**src/rtl/window_pkg.sv**
```systemverilog
// Shared types and constants for the window scan sequencer.
package window_pkg;

   localparam int WIN_DIM = 16;
   localparam int COORD_W = 7;

   typedef logic [COORD_W-1:0] coord_t;

   typedef enum logic [2:0] {
      S_IDLE    = 3'd0,
      S_ISSUE   = 3'd1,
      S_WAIT    = 3'd2,
      S_PRESENT = 3'd3,
      S_ADVANCE = 3'd4,
      S_FINISH  = 3'd5
   } scan_state_t;

endpackage

```
**src/rtl/scan_counter.sv**
```systemverilog
// 2-D origin counter: columns run fastest, rows advance on column wrap.
// Also keeps the linear window index presented to the NCC stage.
module scan_counter #(
   parameter int GRID_ROWS = 20,
   parameter int GRID_COLS = 20,
   parameter int IDX_W     = 12
) (
   input  logic             clk,
   input  logic             rst,
   input  logic             i_clear,
   input  logic             i_step,
   output logic [IDX_W-1:0] o_index,
   output logic             o_last,
   output logic             o_col_wrap
);

   localparam int RW = (GRID_ROWS > 1) ? $clog2(GRID_ROWS) : 1;
   localparam int CW = (GRID_COLS > 1) ? $clog2(GRID_COLS) : 1;

   logic [RW-1:0]    r_r_cnt;
   logic [CW-1:0]    r_c_cnt;
   logic [IDX_W-1:0] r_index;
   logic             w_row_end;

   assign w_row_end  = (r_r_cnt == RW'(GRID_ROWS - 1));
   assign o_col_wrap = (r_c_cnt == CW'(GRID_COLS - 1));
   assign o_last     = w_row_end && o_col_wrap;
   assign o_index    = r_index;

   // Clear on accepted start, step column/row/index on each advance.
   always_ff @(posedge clk or posedge rst) begin
      if (rst) begin
         r_r_cnt <= '0;
         r_c_cnt <= '0;
         r_index <= '0;
      end else if (i_clear) begin
         r_r_cnt <= '0;
         r_c_cnt <= '0;
         r_index <= '0;
      end else if (i_step) begin
         r_index <= r_index + IDX_W'(1);
         if (o_col_wrap) begin
            r_c_cnt <= '0;
            r_r_cnt <= w_row_end ? '0 : r_r_cnt + RW'(1);
         end else begin
            r_c_cnt <= r_c_cnt + CW'(1);
         end
      end
   end

endmodule

```
**src/rtl/window_scan_ctrl.sv**
```systemverilog
// Window fetch sequencer: sweeps the origin grid, fetches each window via
// window_handler, hands it to the NCC stage and flags stalled fetches.
module window_scan_ctrl
   import window_pkg::*;
#(
   parameter int GRID_ROWS = 20,
   parameter int GRID_COLS = 20,
   parameter int ROW_STEP  = 1,
   parameter int COL_STEP  = 1,
   parameter int IDX_W     = 12,
   parameter int TIMEOUT   = 4096
) (
   input  logic             clk,
   input  logic             rst,
   input  logic             start,
   input  logic             abort,
   input  logic [6:0]       row_base,
   input  logic [6:0]       col_base,
   output logic             win_en,
   output logic [6:0]       win_row,
   output logic [6:0]       win_col,
   input  logic             win_done,
   output logic             win_valid,
   input  logic             ncc_ready,
   output logic [IDX_W-1:0] win_index,
   output logic             busy,
   output logic             set_done,
   output logic             timeout_err
);

   localparam int WD_W = $clog2(TIMEOUT + 1);

   scan_state_t      r_state;
   coord_t           r_col_base;
   coord_t           r_win_row;
   coord_t           r_win_col;
   logic [WD_W-1:0]  r_wdog;
   logic             r_win_en;
   logic             r_win_valid;
   logic             r_busy;
   logic             r_set_done;
   logic             r_timeout_err;

   logic             w_clear;
   logic             w_step;
   logic             w_last;
   logic             w_col_wrap;
   logic [IDX_W-1:0] w_index;

   // A sweep starts only from IDLE and only when abort is not also asserted.
   assign w_clear = (r_state == S_IDLE) && start && !abort;
   assign w_step  = (r_state == S_ADVANCE) && !w_last && !abort;

   scan_counter #(
      .GRID_ROWS (GRID_ROWS),
      .GRID_COLS (GRID_COLS),
      .IDX_W     (IDX_W)
   ) u_cnt (
      .clk        (clk),
      .rst        (rst),
      .i_clear    (w_clear),
      .i_step     (w_step),
      .o_index    (w_index),
      .o_last     (w_last),
      .o_col_wrap (w_col_wrap)
   );

   assign win_en      = r_win_en;
   assign win_row     = r_win_row;
   assign win_col     = r_win_col;
   assign win_valid   = r_win_valid;
   assign win_index   = w_index;
   assign busy        = r_busy;
   assign set_done    = r_set_done;
   assign timeout_err = r_timeout_err;

   // Sequencer FSM; outputs are registered on entry to the state that owns them.
   always_ff @(posedge clk or posedge rst) begin
      if (rst) begin
         r_state       <= S_IDLE;
         r_col_base    <= '0;
         r_win_row     <= '0;
         r_win_col     <= '0;
         r_wdog        <= '0;
         r_win_en      <= 1'b0;
         r_win_valid   <= 1'b0;
         r_busy        <= 1'b0;
         r_set_done    <= 1'b0;
         r_timeout_err <= 1'b0;
      end else begin
         r_win_en   <= 1'b0;
         r_set_done <= 1'b0;
         if (abort) begin
            r_state     <= S_IDLE;
            r_win_valid <= 1'b0;
            r_busy      <= 1'b0;
         end else begin
            case (r_state)
               S_IDLE: begin
                  if (start) begin
                     r_col_base    <= col_base;
                     r_win_row     <= row_base;
                     r_win_col     <= col_base;
                     r_timeout_err <= 1'b0;
                     r_busy        <= 1'b1;
                     r_win_en      <= 1'b1;
                     r_state       <= S_ISSUE;
                  end
               end
               S_ISSUE: begin
                  r_wdog  <= '0;
                  r_state <= S_WAIT;
               end
               S_WAIT: begin
                  if (win_done) begin
                     r_win_valid <= 1'b1;
                     r_state     <= S_PRESENT;
                  end else if (r_wdog == WD_W'(TIMEOUT - 1)) begin
                     r_timeout_err <= 1'b1;
                     r_state       <= S_FINISH;
                  end else begin
                     r_wdog <= r_wdog + WD_W'(1);
                  end
               end
               S_PRESENT: begin
                  if (ncc_ready) begin
                     r_win_valid <= 1'b0;
                     r_state     <= S_ADVANCE;
                  end
               end
               S_ADVANCE: begin
                  if (w_last) begin
                     r_set_done <= 1'b1;
                     r_state    <= S_FINISH;
                  end else begin
                     if (w_col_wrap) begin
                        r_win_col <= r_col_base;
                        r_win_row <= r_win_row + COORD_W'(ROW_STEP);
                     end else begin
                        r_win_col <= r_win_col + COORD_W'(COL_STEP);
                     end
                     r_win_en <= 1'b1;
                     r_state  <= S_ISSUE;
                  end
               end
               S_FINISH: begin
                  r_busy  <= 1'b0;
                  r_state <= S_IDLE;
               end
               default: begin
                  r_win_valid <= 1'b0;
                  r_busy      <= 1'b0;
                  r_state     <= S_IDLE;
               end
            endcase
         end
      end
   end

endmodule

```
**config.mk**
```make
export PLATFORM = asap7
export DESIGN_NAME = window_scan_ctrl
export DESIGN_NICKNAME = d
export VERILOG_FILES = /design/src/rtl/window_pkg.sv /design/src/rtl/scan_counter.sv /design/src/rtl/window_scan_ctrl.sv
export SDC_FILE = /design/constraint.sdc
export NUM_CORES = 1
export LEC_CHECK = 0
export BUFFER_PORTS_ARGS = -buffer_cell BUFx2_ASAP7_75t_R
export CAP_MARGIN = 20
export CORE_AREA = 1 1 15 15.2
export CORNER = BC
export DETAILED_ROUTE_END_ITERATION = 16
export DIE_AREA = 0 0 16 16.2
export SYNTH_ARGS = -nofsm -noshare
export SYNTH_HDL_FRONTEND = slang
export SYNTH_SLANG_ARGS = --single-unit
```
**constraint.sdc**
```tcl
# times in ps, capacitances in fF
create_clock -name clk -period 500 [get_ports clk]
set_input_delay 25 -clock clk [delete_from_list [all_inputs] [get_ports clk]]
set_output_delay 25 -clock clk [all_outputs]
set_load 5 [all_outputs]
```
# Word-level counts from Yosys, hierarchy flattened

Cells that the tools add are included.

Register bits: 64
Latch bits: 0
RAM bits: 0
ROM bits: 0
Bits of input ports: 20
Output and inout port bits: 31
Logic and storage cells: 109
Memories: 0

Add/subtract/negate cells: 6
Multipliers: 0
Divide/modulo/power cells: 0
Order comparisons: 0
Eq/ne operators: 20
Shift operators: 0
Muxes and demuxes: 45
Bitwise gates (word level): 1
Reduce and logical (&&, ||, !) cells: 24

Operators by type and width:

| kind                                            | count |
|---|---|
| 2-to-1 mux 7 bit                                | 6 |
| 2-to-1 mux 5 bit                                | 7 |
| one-hot mux 7 bit (2 select lines)              | 2 |
| 2-to-1 mux 13 bit                               | 2 |
| one-hot mux 13 bit (2 select lines)             | 1 |
| 2-to-1 mux 12 bit                               | 2 |
| 2-to-1 mux 3 bit                                | 6 |
| one-hot mux 3 bit (5 select lines)              | 1 |
| adder 7 x 1 -> 7 bit, second input constant     | 2 |
| 2-to-1 mux 1 bit                                | 14 |
| adder 13 x 1 -> 13 bit, second input constant   | 1 |
| == test 13 x 12 -> 1 bit, second input constant | 1 |
| adder 12 x 1 -> 12 bit, second input constant   | 1 |
| adder 5 x 1 -> 5 bit, second input constant     | 2 |
| == test 5 bit, second input constant            | 2 |
| != test 2 bit, second input constant            | 5 |
| AND reduction 5 bit                             | 2 |
| nonzero test 2 bit                              | 5 |
| != test 3 bit, second input constant            | 3 |
| AND reduction 3 bit                             | 3 |
| AND reduction 4 bit                             | 2 |
| OR reduction 4 bit                              | 2 |
| == test 3 x 2 -> 1 bit, second input constant   | 2 |
| == test 3 bit, second input constant            | 2 |
| 10 further kinds                                | 20 |

# Logic depth before layout (Yosys ltp)

Gate-level depths: netlist of run 1.

Depth after elaboration: 7
Depth in mapped cells: 8
Depth with buffers taken out: 6

# Modules after synthesis

From an unflattened synthesis of run 1, not the netlist that was laid out.

Cell total of the unflattened synthesis: 400
Area total of the unflattened synthesis: 55.637 µm²

Modules (own cells, without submodules):

| module           | instances | cells an instance | area each (µm²) | seq. area each (µm²) |
|---|---|---|---|---|
| window_scan_ctrl | 1         | 281               | 38.156          | 15.921 |
| scan_counter     | 1         | 119               | 17.481          | 8.340 |

# Worst setup path before layout of run 1

OpenSTA, ideal clock, no wires.

Kind: reg2reg
From: register u_cnt.r_c_cnt[1]
To: register u_cnt.r_r_cnt[0]
Library setup time: 14.6 ps
Arrival: 190.3 ps
Data required time: 485.4 ps
Setup slack: 295.1 ps
Stages on the path, launching flop included: 7
Path buffers: 1
Period minus slack after synthesis: 204.9 ps
Path through: DFFASRHQNx1 > NOR3x1 > NAND2x1 > AO211x2 > BUFx3 > OA21x2 > OA21x2

Cells in the longest elaborated chain, start to end: 7
Elaborated cells between the ends (all ways): 8
Those cells by class: eq/ne: 1; reduce/logical: 7

Ends and longest elaborated chain:

| element                         | RTL line               | source |
|---|---|---|
| from (decl)                     | scan_counter.sv:21     | `logic [CW-1:0] r_c_cnt;` |
| from (signal assigned)          | scan_counter.sv:46     | `r_c_cnt <= r_c_cnt + CW'(1);` |
| == test 5 bit *                 | scan_counter.sv:26     | `assign o_col_wrap = (r_c_cnt == CW'(GRID_COLS - 1));` |
| logical AND 1 bit               | scan_counter.sv:27     | `assign o_last = w_row_end && o_col_wrap;` |
| logical NOT 1 bit               | window_scan_ctrl.sv:52 | `assign w_step = (r_state == S_ADVANCE) && !w_last && !abort;` |
| logical AND 1 bit (2 in a row)  | window_scan_ctrl.sv:52 |  |
| nonzero test 2 bit (no line)    | n/a                    |  |
| AND reduction 2 bit (no line) * | n/a                    |  |
| to (signal assigned)            | scan_counter.sv:44     | `r_r_cnt <= w_row_end ? '0 : r_r_cnt + RW'(1);` |
| to (decl)                       | scan_counter.sv:20     | `logic [RW-1:0] r_r_cnt;` |

Mark *: on every way between the ends. The rest lies on a longest branch, timed or not.
A chain may end at the register's enable or synchronous reset.

# Final worst setup path of run 1

From: register r_state[2]
To: register r_win_col[1] (netlist: win_col[1])

Cells in the longest elaborated chain, start to end: 3
Elaborated cells between the ends (all ways): 7
Those cells by class: eq/ne: 3; mux: 1; reduce/logical: 3

Ends and longest elaborated chain:

| element                                                              | RTL line                | source |
|---|---|---|
| from (decl)                                                          | window_scan_ctrl.sv:33  | `scan_state_t r_state;` |
| from (signal assigned)                                               | window_scan_ctrl.sv:80  | `r_state <= S_IDLE;` |
| from (signal assigned)                                               | window_scan_ctrl.sv:94  | `r_state <= S_IDLE;` |
| from (signal assigned)                                               | window_scan_ctrl.sv:107 | `r_state <= S_ISSUE;` |
| == test 3 bit / logical NOT 3 bit (equally long branches)            | window_scan_ctrl.sv:98  | `case (r_state)` |
| != test 2 bit (no line) / nonzero test 2 bit (equally long branches) | n/a                     |  |
| AND reduction 4 bit (no line)                                        | n/a                     |  |
| to (signal assigned)                                                 | window_scan_ctrl.sv:103 | `r_win_col <= col_base;` |
| to (signal assigned)                                                 | window_scan_ctrl.sv:137 | `r_win_col <= r_col_base;` |
| to (signal assigned)                                                 | window_scan_ctrl.sv:140 | `r_win_col <= r_win_col + COORD_W'(COL_STEP);` |
| to (decl)                                                            | window_scan_ctrl.sv:36  | `coord_t r_win_col;` |

Several ways; a longest one is shown, not always the timed one.

==> summary.md, run 1 <==
| Metric | Value |
|---|---|
| WL/cell | 1.96 µm |
| Final max-slew violation count | 0 |
| Pin count of the biggest net entering global routing | 65 |
| Die H | 16.2 µm |
| Startpoint Class | flop |
| Netlist Area Pre-Place | 57.4 µm² |
| DR DRC count | 0 |
| Crit-path leading delay family | compound AO/OA/AOI/OAI gates |
| Critical R2R Capture | win_col[1] |
| Grt total ovfl | 0 |
| Worst Path Max Fanout | 27 |
| Syn Area/Cell | 0.141 µm² |
| Synth top cells by count | DFFASRHQNx1, INVx1, OA21x2, OR3x1, OAI21x1 |
| First-pass GRT wire length | 2010 µm |
| Post-route ant nets | 0 |
| Fin crit share | 0.623 |
| Hold Path Sink | win_row[1] |
| Hold Fails Final Rpt | 0 |
| Status | completed |
| Initial Util | 0.294 |
| DRT Pass-1 Iters | 3 |
| Clock Path Buffers | 2 |
| Netlist cell types | 41 |
| F_max | 3210 MHz |
| Path depth of the worst reg2reg path | 6 |
| Bufs and invs on worst path | 2 |
| Worst EP required | 532 ps |
| Final core utilization | 0.343 |
| RD Place Congestion | 0.561 |
| IO Count | 51 |
| VDD IR max | 0.00226 V |
| Min-delay src | row_base[1] |
| Gr usage total | 0.0589 |
| H-tree Lvls | 3 |
| Clock buffers created by TritonCTS | 9 |
| Vias per inst | 6.80 |
| Die width | 16 µm |
| Critical path data arrival time | 344 ps |
| Slowest CP cell | AO21x1 |
| Ys async rst share | 1.00 |
| Crit end category | flop |
| Core region area | 196 µm² |
| PwrDens | 11400 nW/µm² |
| N_diodes | 0 |
| Top-area cell type share of the netlist area | 0.423 |
| CTS tree | built |
| Worst-margin pin slew | 241 ps |
| Sequence of cells on the critical path | INVx2, AND4x1, AO21x1, INVx4, OA211x2, AOI21x1 |
| Hold Crit Class | in2reg |
| Hold WS | 2.06 ps |
| Unrepaired setup endpoints after global routing | no |
| Clock net sink count | 64 |
| Vias in the first global route | 3978 |
| Count leader, synth | DFFASRHQNx1 |
| Main synth FF type | DFFASRHQNx1 |
| P_leak | 30.5 nW |
| Yosys reg bits | 64 |
| Row Count | 52 |
| Max Cap Viol | 0 |
| Layout area overhead | 16.9% |
| Detailed placement HPWL | 862 µm |
| Cell taking the most area after synthesis | DFFASRHQNx1 |
| Post-Syn Instances | 407 |
| Setup crit start | r_state[2] |
| Layout Nets | 538 |
| Slew Limit Headroom | 0.246 |
| Fill cells | 926 |
| CTS resizes | 0 |
| Port Buffer Count | 50 |
| Setup TNS | 0 ps |
| Number of setup buffers added after CTS | 0 |
| Share of post-route cells with drive strength above 1 | 0.310 |
| Root Buffer | BUFx4 |
| DRT iter0 DRCs | 116 |
| Top post-synthesis cells by area | DFFASRHQNx1, OA21x2, OR3x1 |
| Worst skew pair latency | 48 ps |
| Flop-to-flop setup slack | 189 ps |
| DR vias | 4264 |
| Final wirelength | 1230 µm |
| Final setup vio count | 0 |
| Register area share after synthesis | 0.423 |
| Worst-path clk slew | 17 ps |
| Reg-to-Reg Start | r_state[2] |
| Fin crit period | 311 ps |
| Setup CP Type | reg2reg |
| Clock Skews | 2.84 ps |
| Count of warnings emitted by yosys | 1 |
| Worst stage delay on the critical path | 89 ps |
| Die area | 259 µm² |
| Hold Path Depth | 3 |
[logic make-up after synthesis]
family / count (synthesis) / share of synthesized area
buf+inv: 77 / 0.0830
flops: 64 / 0.423
other cells: 1 / 0.000762
compound gates: 143 / 0.294
simple gates: 121 / 0.197
xor+xnor: 1 / 0.00279
[layer usage]
layer / vias to the layer above / track usage / routed length, µm
M7: - / 0 / 0
M6: 0 / 0 / 0
M5: 0 / 0.0140 / 26
M4: 29 / 0.0178 / 87
M3: 203 / 0.114 / 606
M2: 2416 / 0.141 / 511
M1: 1616 / - / -
[how the worst max path moves through the flow]
stage / slack (ps) / to / cells after the start
3_3_place_gp: 201 / win_col[1] / 6
3_5_place_dp: 195 / win_col[1] / 6
6_report: 189 / win_col[1] / 6
2_1_floorplan: 295 / u_cnt.r_r_cnt[0] / 6
4_1_cts: 193 / win_col[1] / 6
5_1_grt: 175 / win_col[1] / 6
[state kept, by name, indices dropped and copies added, names as in the netlist, 3 cells and up]
signal,count
r_col_base,7
win_col,7
u_cnt.r_c_cnt,5
win_row,7
r_wdog,13
u_cnt.r_r_cnt,5
u_cnt.o_index,12
r_state,3
[cell type report]
class / instances / area (µm²) / area share
timing repair buffer: 61 / 4.46 / 0.0665
sequential: 64 / 24.3 / 0.361
inverter: 53 / 2.39 / 0.0356
tap: 104 / 3.03 / 0.0452
clock buffer: 11 / 1.39 / 0.0206
tie: 64 / 2.80 / 0.0417
clock inverter: 5 / 0.452 / 0.00673
multi-input combinational: 265 / 28.3 / 0.422
[report_power, final]
group          switching, W  internal (W)  total [W]
Combinational      0.000159      0.000131   0.000290
Clock             0.0000798     0.0000763   0.000156
Sequential        0.0000804      0.000237   0.000317
Total              0.000319      0.000444   0.000763
[layout by cell type, fill, tap and decap left out, types with 6 or more instances in the layout]
master,count
DFFASRHQNx1,64
TIEHIx1,64
BUFx2,60
INVx1,50
OR3x1,31
OA21x2,31
OAI21x1,23
AO21x1,22
NAND2x1,17
OA211x2,17
OR4x1,16
OR2x2,12
AND3x1,11
NOR2x1,10
AOI21x1,10
AO22x1,10
BUFx4,9
AND2x2,8
AND4x1,7
AO32x1,6
[what timing repair did]
action | 4_1_cts | 5_1_grt
endpoints found under the hold margin | 10 | 0
setup endpoints to repair | 0 | 0
hold buffers | 10 | 0
[tightest hold or removal path, cell delays in order]
cell and delay [ps]:
BUFx2 10, AO21x1 14, AO22x1 14
[metrics by stage]
| step | power, W | area, µm² | setup slack (ps) | instances |
|---|---|---|---|---|
| detailed placement | 0.000609 | 64.6 | 195 | 601 |
| global route | 0.000791 | 67.1 | 175 | 627 |
| global placement | 0.000605 | 64.6 | 201 | 601 |
| finish | 0.000763 | 67.1 | 189 | 627 |
| CTS | 0.000766 | 67.1 | 193 | 627 |
| floorplan | 0.000563 | 60.2 | 295 | 470 |
Power figures use the tool's default switching activity.
==> run 2, diff against run 1 <==
Clock period 500 ps to 300 ps, I/O delays scaled along.
==> summary.md, run 2 (same netlist as run 1, synthesis figures left out) <==
| Metric | Value |
|---|---|
| Max Cap Viol | 0 (unchanged) |
| Max FFs per register | 13 (unchanged) |
| Port Buffer Count | 50 (unchanged) |
| CTS resizes | 0 (unchanged) |
| Final setup vio count | 0 (unchanged) |
| Detailed placement HPWL | 888 µm (+3.1%) |
| WL/cell | 1.89 µm (-3.8%) |
| Commonest cells after routing, fill and taps aside | BUFx2, DFFASRHQNx1, TIEHIx1, INVx1 |
| Post-Layout Cell Count | 650 (+3.7%) |
| DR DRC count | 0 (unchanged) |
| Row Count | 52 (unchanged) |
| Worst-path clk slew | 18 ps (about the same) |
| Worst-margin pin slew | 235 ps (-6.70 ps) |
| Worst skew pair latency | 48 ps (about the same) |
| Setup TNS | 0 ps (unchanged) |
| Layout area overhead | 20.0% |
| IO Count | 51 (unchanged) |
| Fin crit period | 255 ps (-56.2 ps) |
| Flop-to-flop setup slack | 45 ps (-144 ps) |
| Startpoint Class | flop |
| DRT Pass-1 Iters | 4 (+1) |
| Most common cell after layout, fill and taps aside | BUFx2 |
| Layout Nets | 561 (+4.3%) |
| M2 WL | 482 µm (-5.7%) |
| DRT iter0 DRCs | 151 (+30%) |
| Initial Util | 0.294 (unchanged) |
| VDD IR max | 0.00318 V (+41%) |
| Worst Path Max Fanout | 16 (-41%) |
| M3 wire len | 615 µm (+1.5%) |
| Dpl cells | 608 (+1.2%) |
| Die width | 16 µm (unchanged) |
| Pin count of the biggest net entering global routing | 65 (unchanged) |
| DP Area | 65.2 µm² (+0.95%) |
| P_leak | 32.0 nW (+4.9%) |
| Clock Path Buffers | 2 (unchanged) |
| Unrepaired setup endpoints after global routing | no |
| Slew Limit Headroom | 0.267 (+0.0209) |
| Post-route ant nets | 0 (unchanged) |
| Clock buffers created by TritonCTS | 9 (unchanged) |
| Final max-slew violation count | 0 (unchanged) |
| Final wirelength | 1230 µm (-0.24%) |
| Vias per inst | 6.76 (-0.67%) |
| Core region area | 196 µm² (unchanged) |
| PwrDens | 18600 nW/µm² (+64%) |
| Final Cell Area | 68.9 µm² (+2.6%) |
| Setup ws final | 44.8 ps (-144 ps) |
| First-pass GRT wire length | 1980 µm (-1.2%) |
| N_diodes | 0 (unchanged) |
| Crit end category | flop |
| Gr usage total | 0.0581 (-0.000788) |
| Setup slack at placement | 49.4 ps (-146 ps) |
| Status | completed |
| Fin crit share | 0.851 (+0.228) |
| Worst EP required | 335 ps (-198 ps) |
| Share of post-route cells with drive strength above 1 | 0.339 (+0.0291) |
| Grt total ovfl | 0 (unchanged) |
| F_max | 3920 MHz (+22%) |
| Setup CP Type | reg2reg |
| Die H | 16.2 µm (unchanged) |
| DR vias | 4391 (+3.0%) |
| Hold Fails Final Rpt | 0 (unchanged) |
| Die area | 259 µm² (unchanged) |
| H-tree Lvls | 3 (unchanged) |
| Critical path data arrival time | 290 ps (-54 ps) |
| Vias in the first global route | 4075 (+2.4%) |
| Clock Skews | 3.20 ps (+0.364 ps) |
| M4 wire length | 104 µm (+20%) |
| CTS tree | built |
| RD Place Congestion | 0.554 (-1.3%) |
| Hold Crit Class | in2reg |
| Root Buffer | BUFx4 |
| Largest Register | r_wdog |
| Clock net sink count | 64 (unchanged) |
| Highest Signal Layer | M5 |
==> run 2: changes by cell type in the layout (fill, tap and decap cells not counted), sizes merged <==
cell | previous run | this run
BUF | 72 | 95
==> run 2: final timing paths <==
check                           start               end  cells past startpoint
setup / recovery           r_state[1]        win_row[1]                      5
hold / removal              ncc_ready        r_state[0]                      4
setup reg to reg           r_state[1]        win_row[1]                      5
hold reg to reg            r_wdog[12]        r_wdog[12]                      1
max in group asynchronous         rst  u_cnt.r_c_cnt[4]                      2
min in group asynchronous         rst         r_wdog[8]                      2
==> run 2: what timing repair did <==
item,CTS,global route
endpoints found under the hold margin,20,0
hold buffers,26,0
setup buffers,0,0
==> run 2: report_power, final <==
group / switching [W] / internal [W] / leakage [nW]
Sequential: 0.000126 / 0.000395 / 7.01
Clock: 0.000133 / 0.000127 / 1.48
Combinational: 0.000274 / 0.000226 / 23.5
Total: 0.000533 / 0.000748 / 32.0
==> run 2: per-layer routing <==
| metal | vias to the layer above | global-route usage |
|---|---|---|
| M5 | 0 | 0.0134 |
| M2 | 2457 | 0.136 |
| M6 | 0 | 0 |
| M3 | 237 | 0.116 |
| M4 | 35 | 0.0184 |
| M1 | 1662 | - |
| M7 | - | 0 |
==> run 2: metrics by stage <==
step | hold slack, ps | power [W] | utilization
final | 2.33 | 0.00128 | 0.352
after global routing | 1.28 | 0.00133 | 0.352
after CTS | 1.25 | 0.00129 | 0.352
after detailed placement | 32.0 | 0.00102 | 0.333
after global placement | 31.9 | 0.00102 | 0.333
after floorplan | 18.0 | 0.000938 | -
==> run 2: cell type report <==
class,count,area [µm²]
Clock buffer,11,1.39
Clock inverter,5,0.452
Fill cell,925,127
Inverter,53,2.39
Multi-Input combinational cell,265,28.3
Sequential cell,64,24.3
Tap cell,104,3.03
Tie cell,64,2.80
Timing Repair Buffer,84,6.24
==> run 2: worst max-delay path, stage by stage (launching register included) <==
cell	delay (ps)
DFFASRHQNx1	71
AND2x4	31
AND2x2	35
AO211x2	38
NAND2x1	38
AO22x1	25
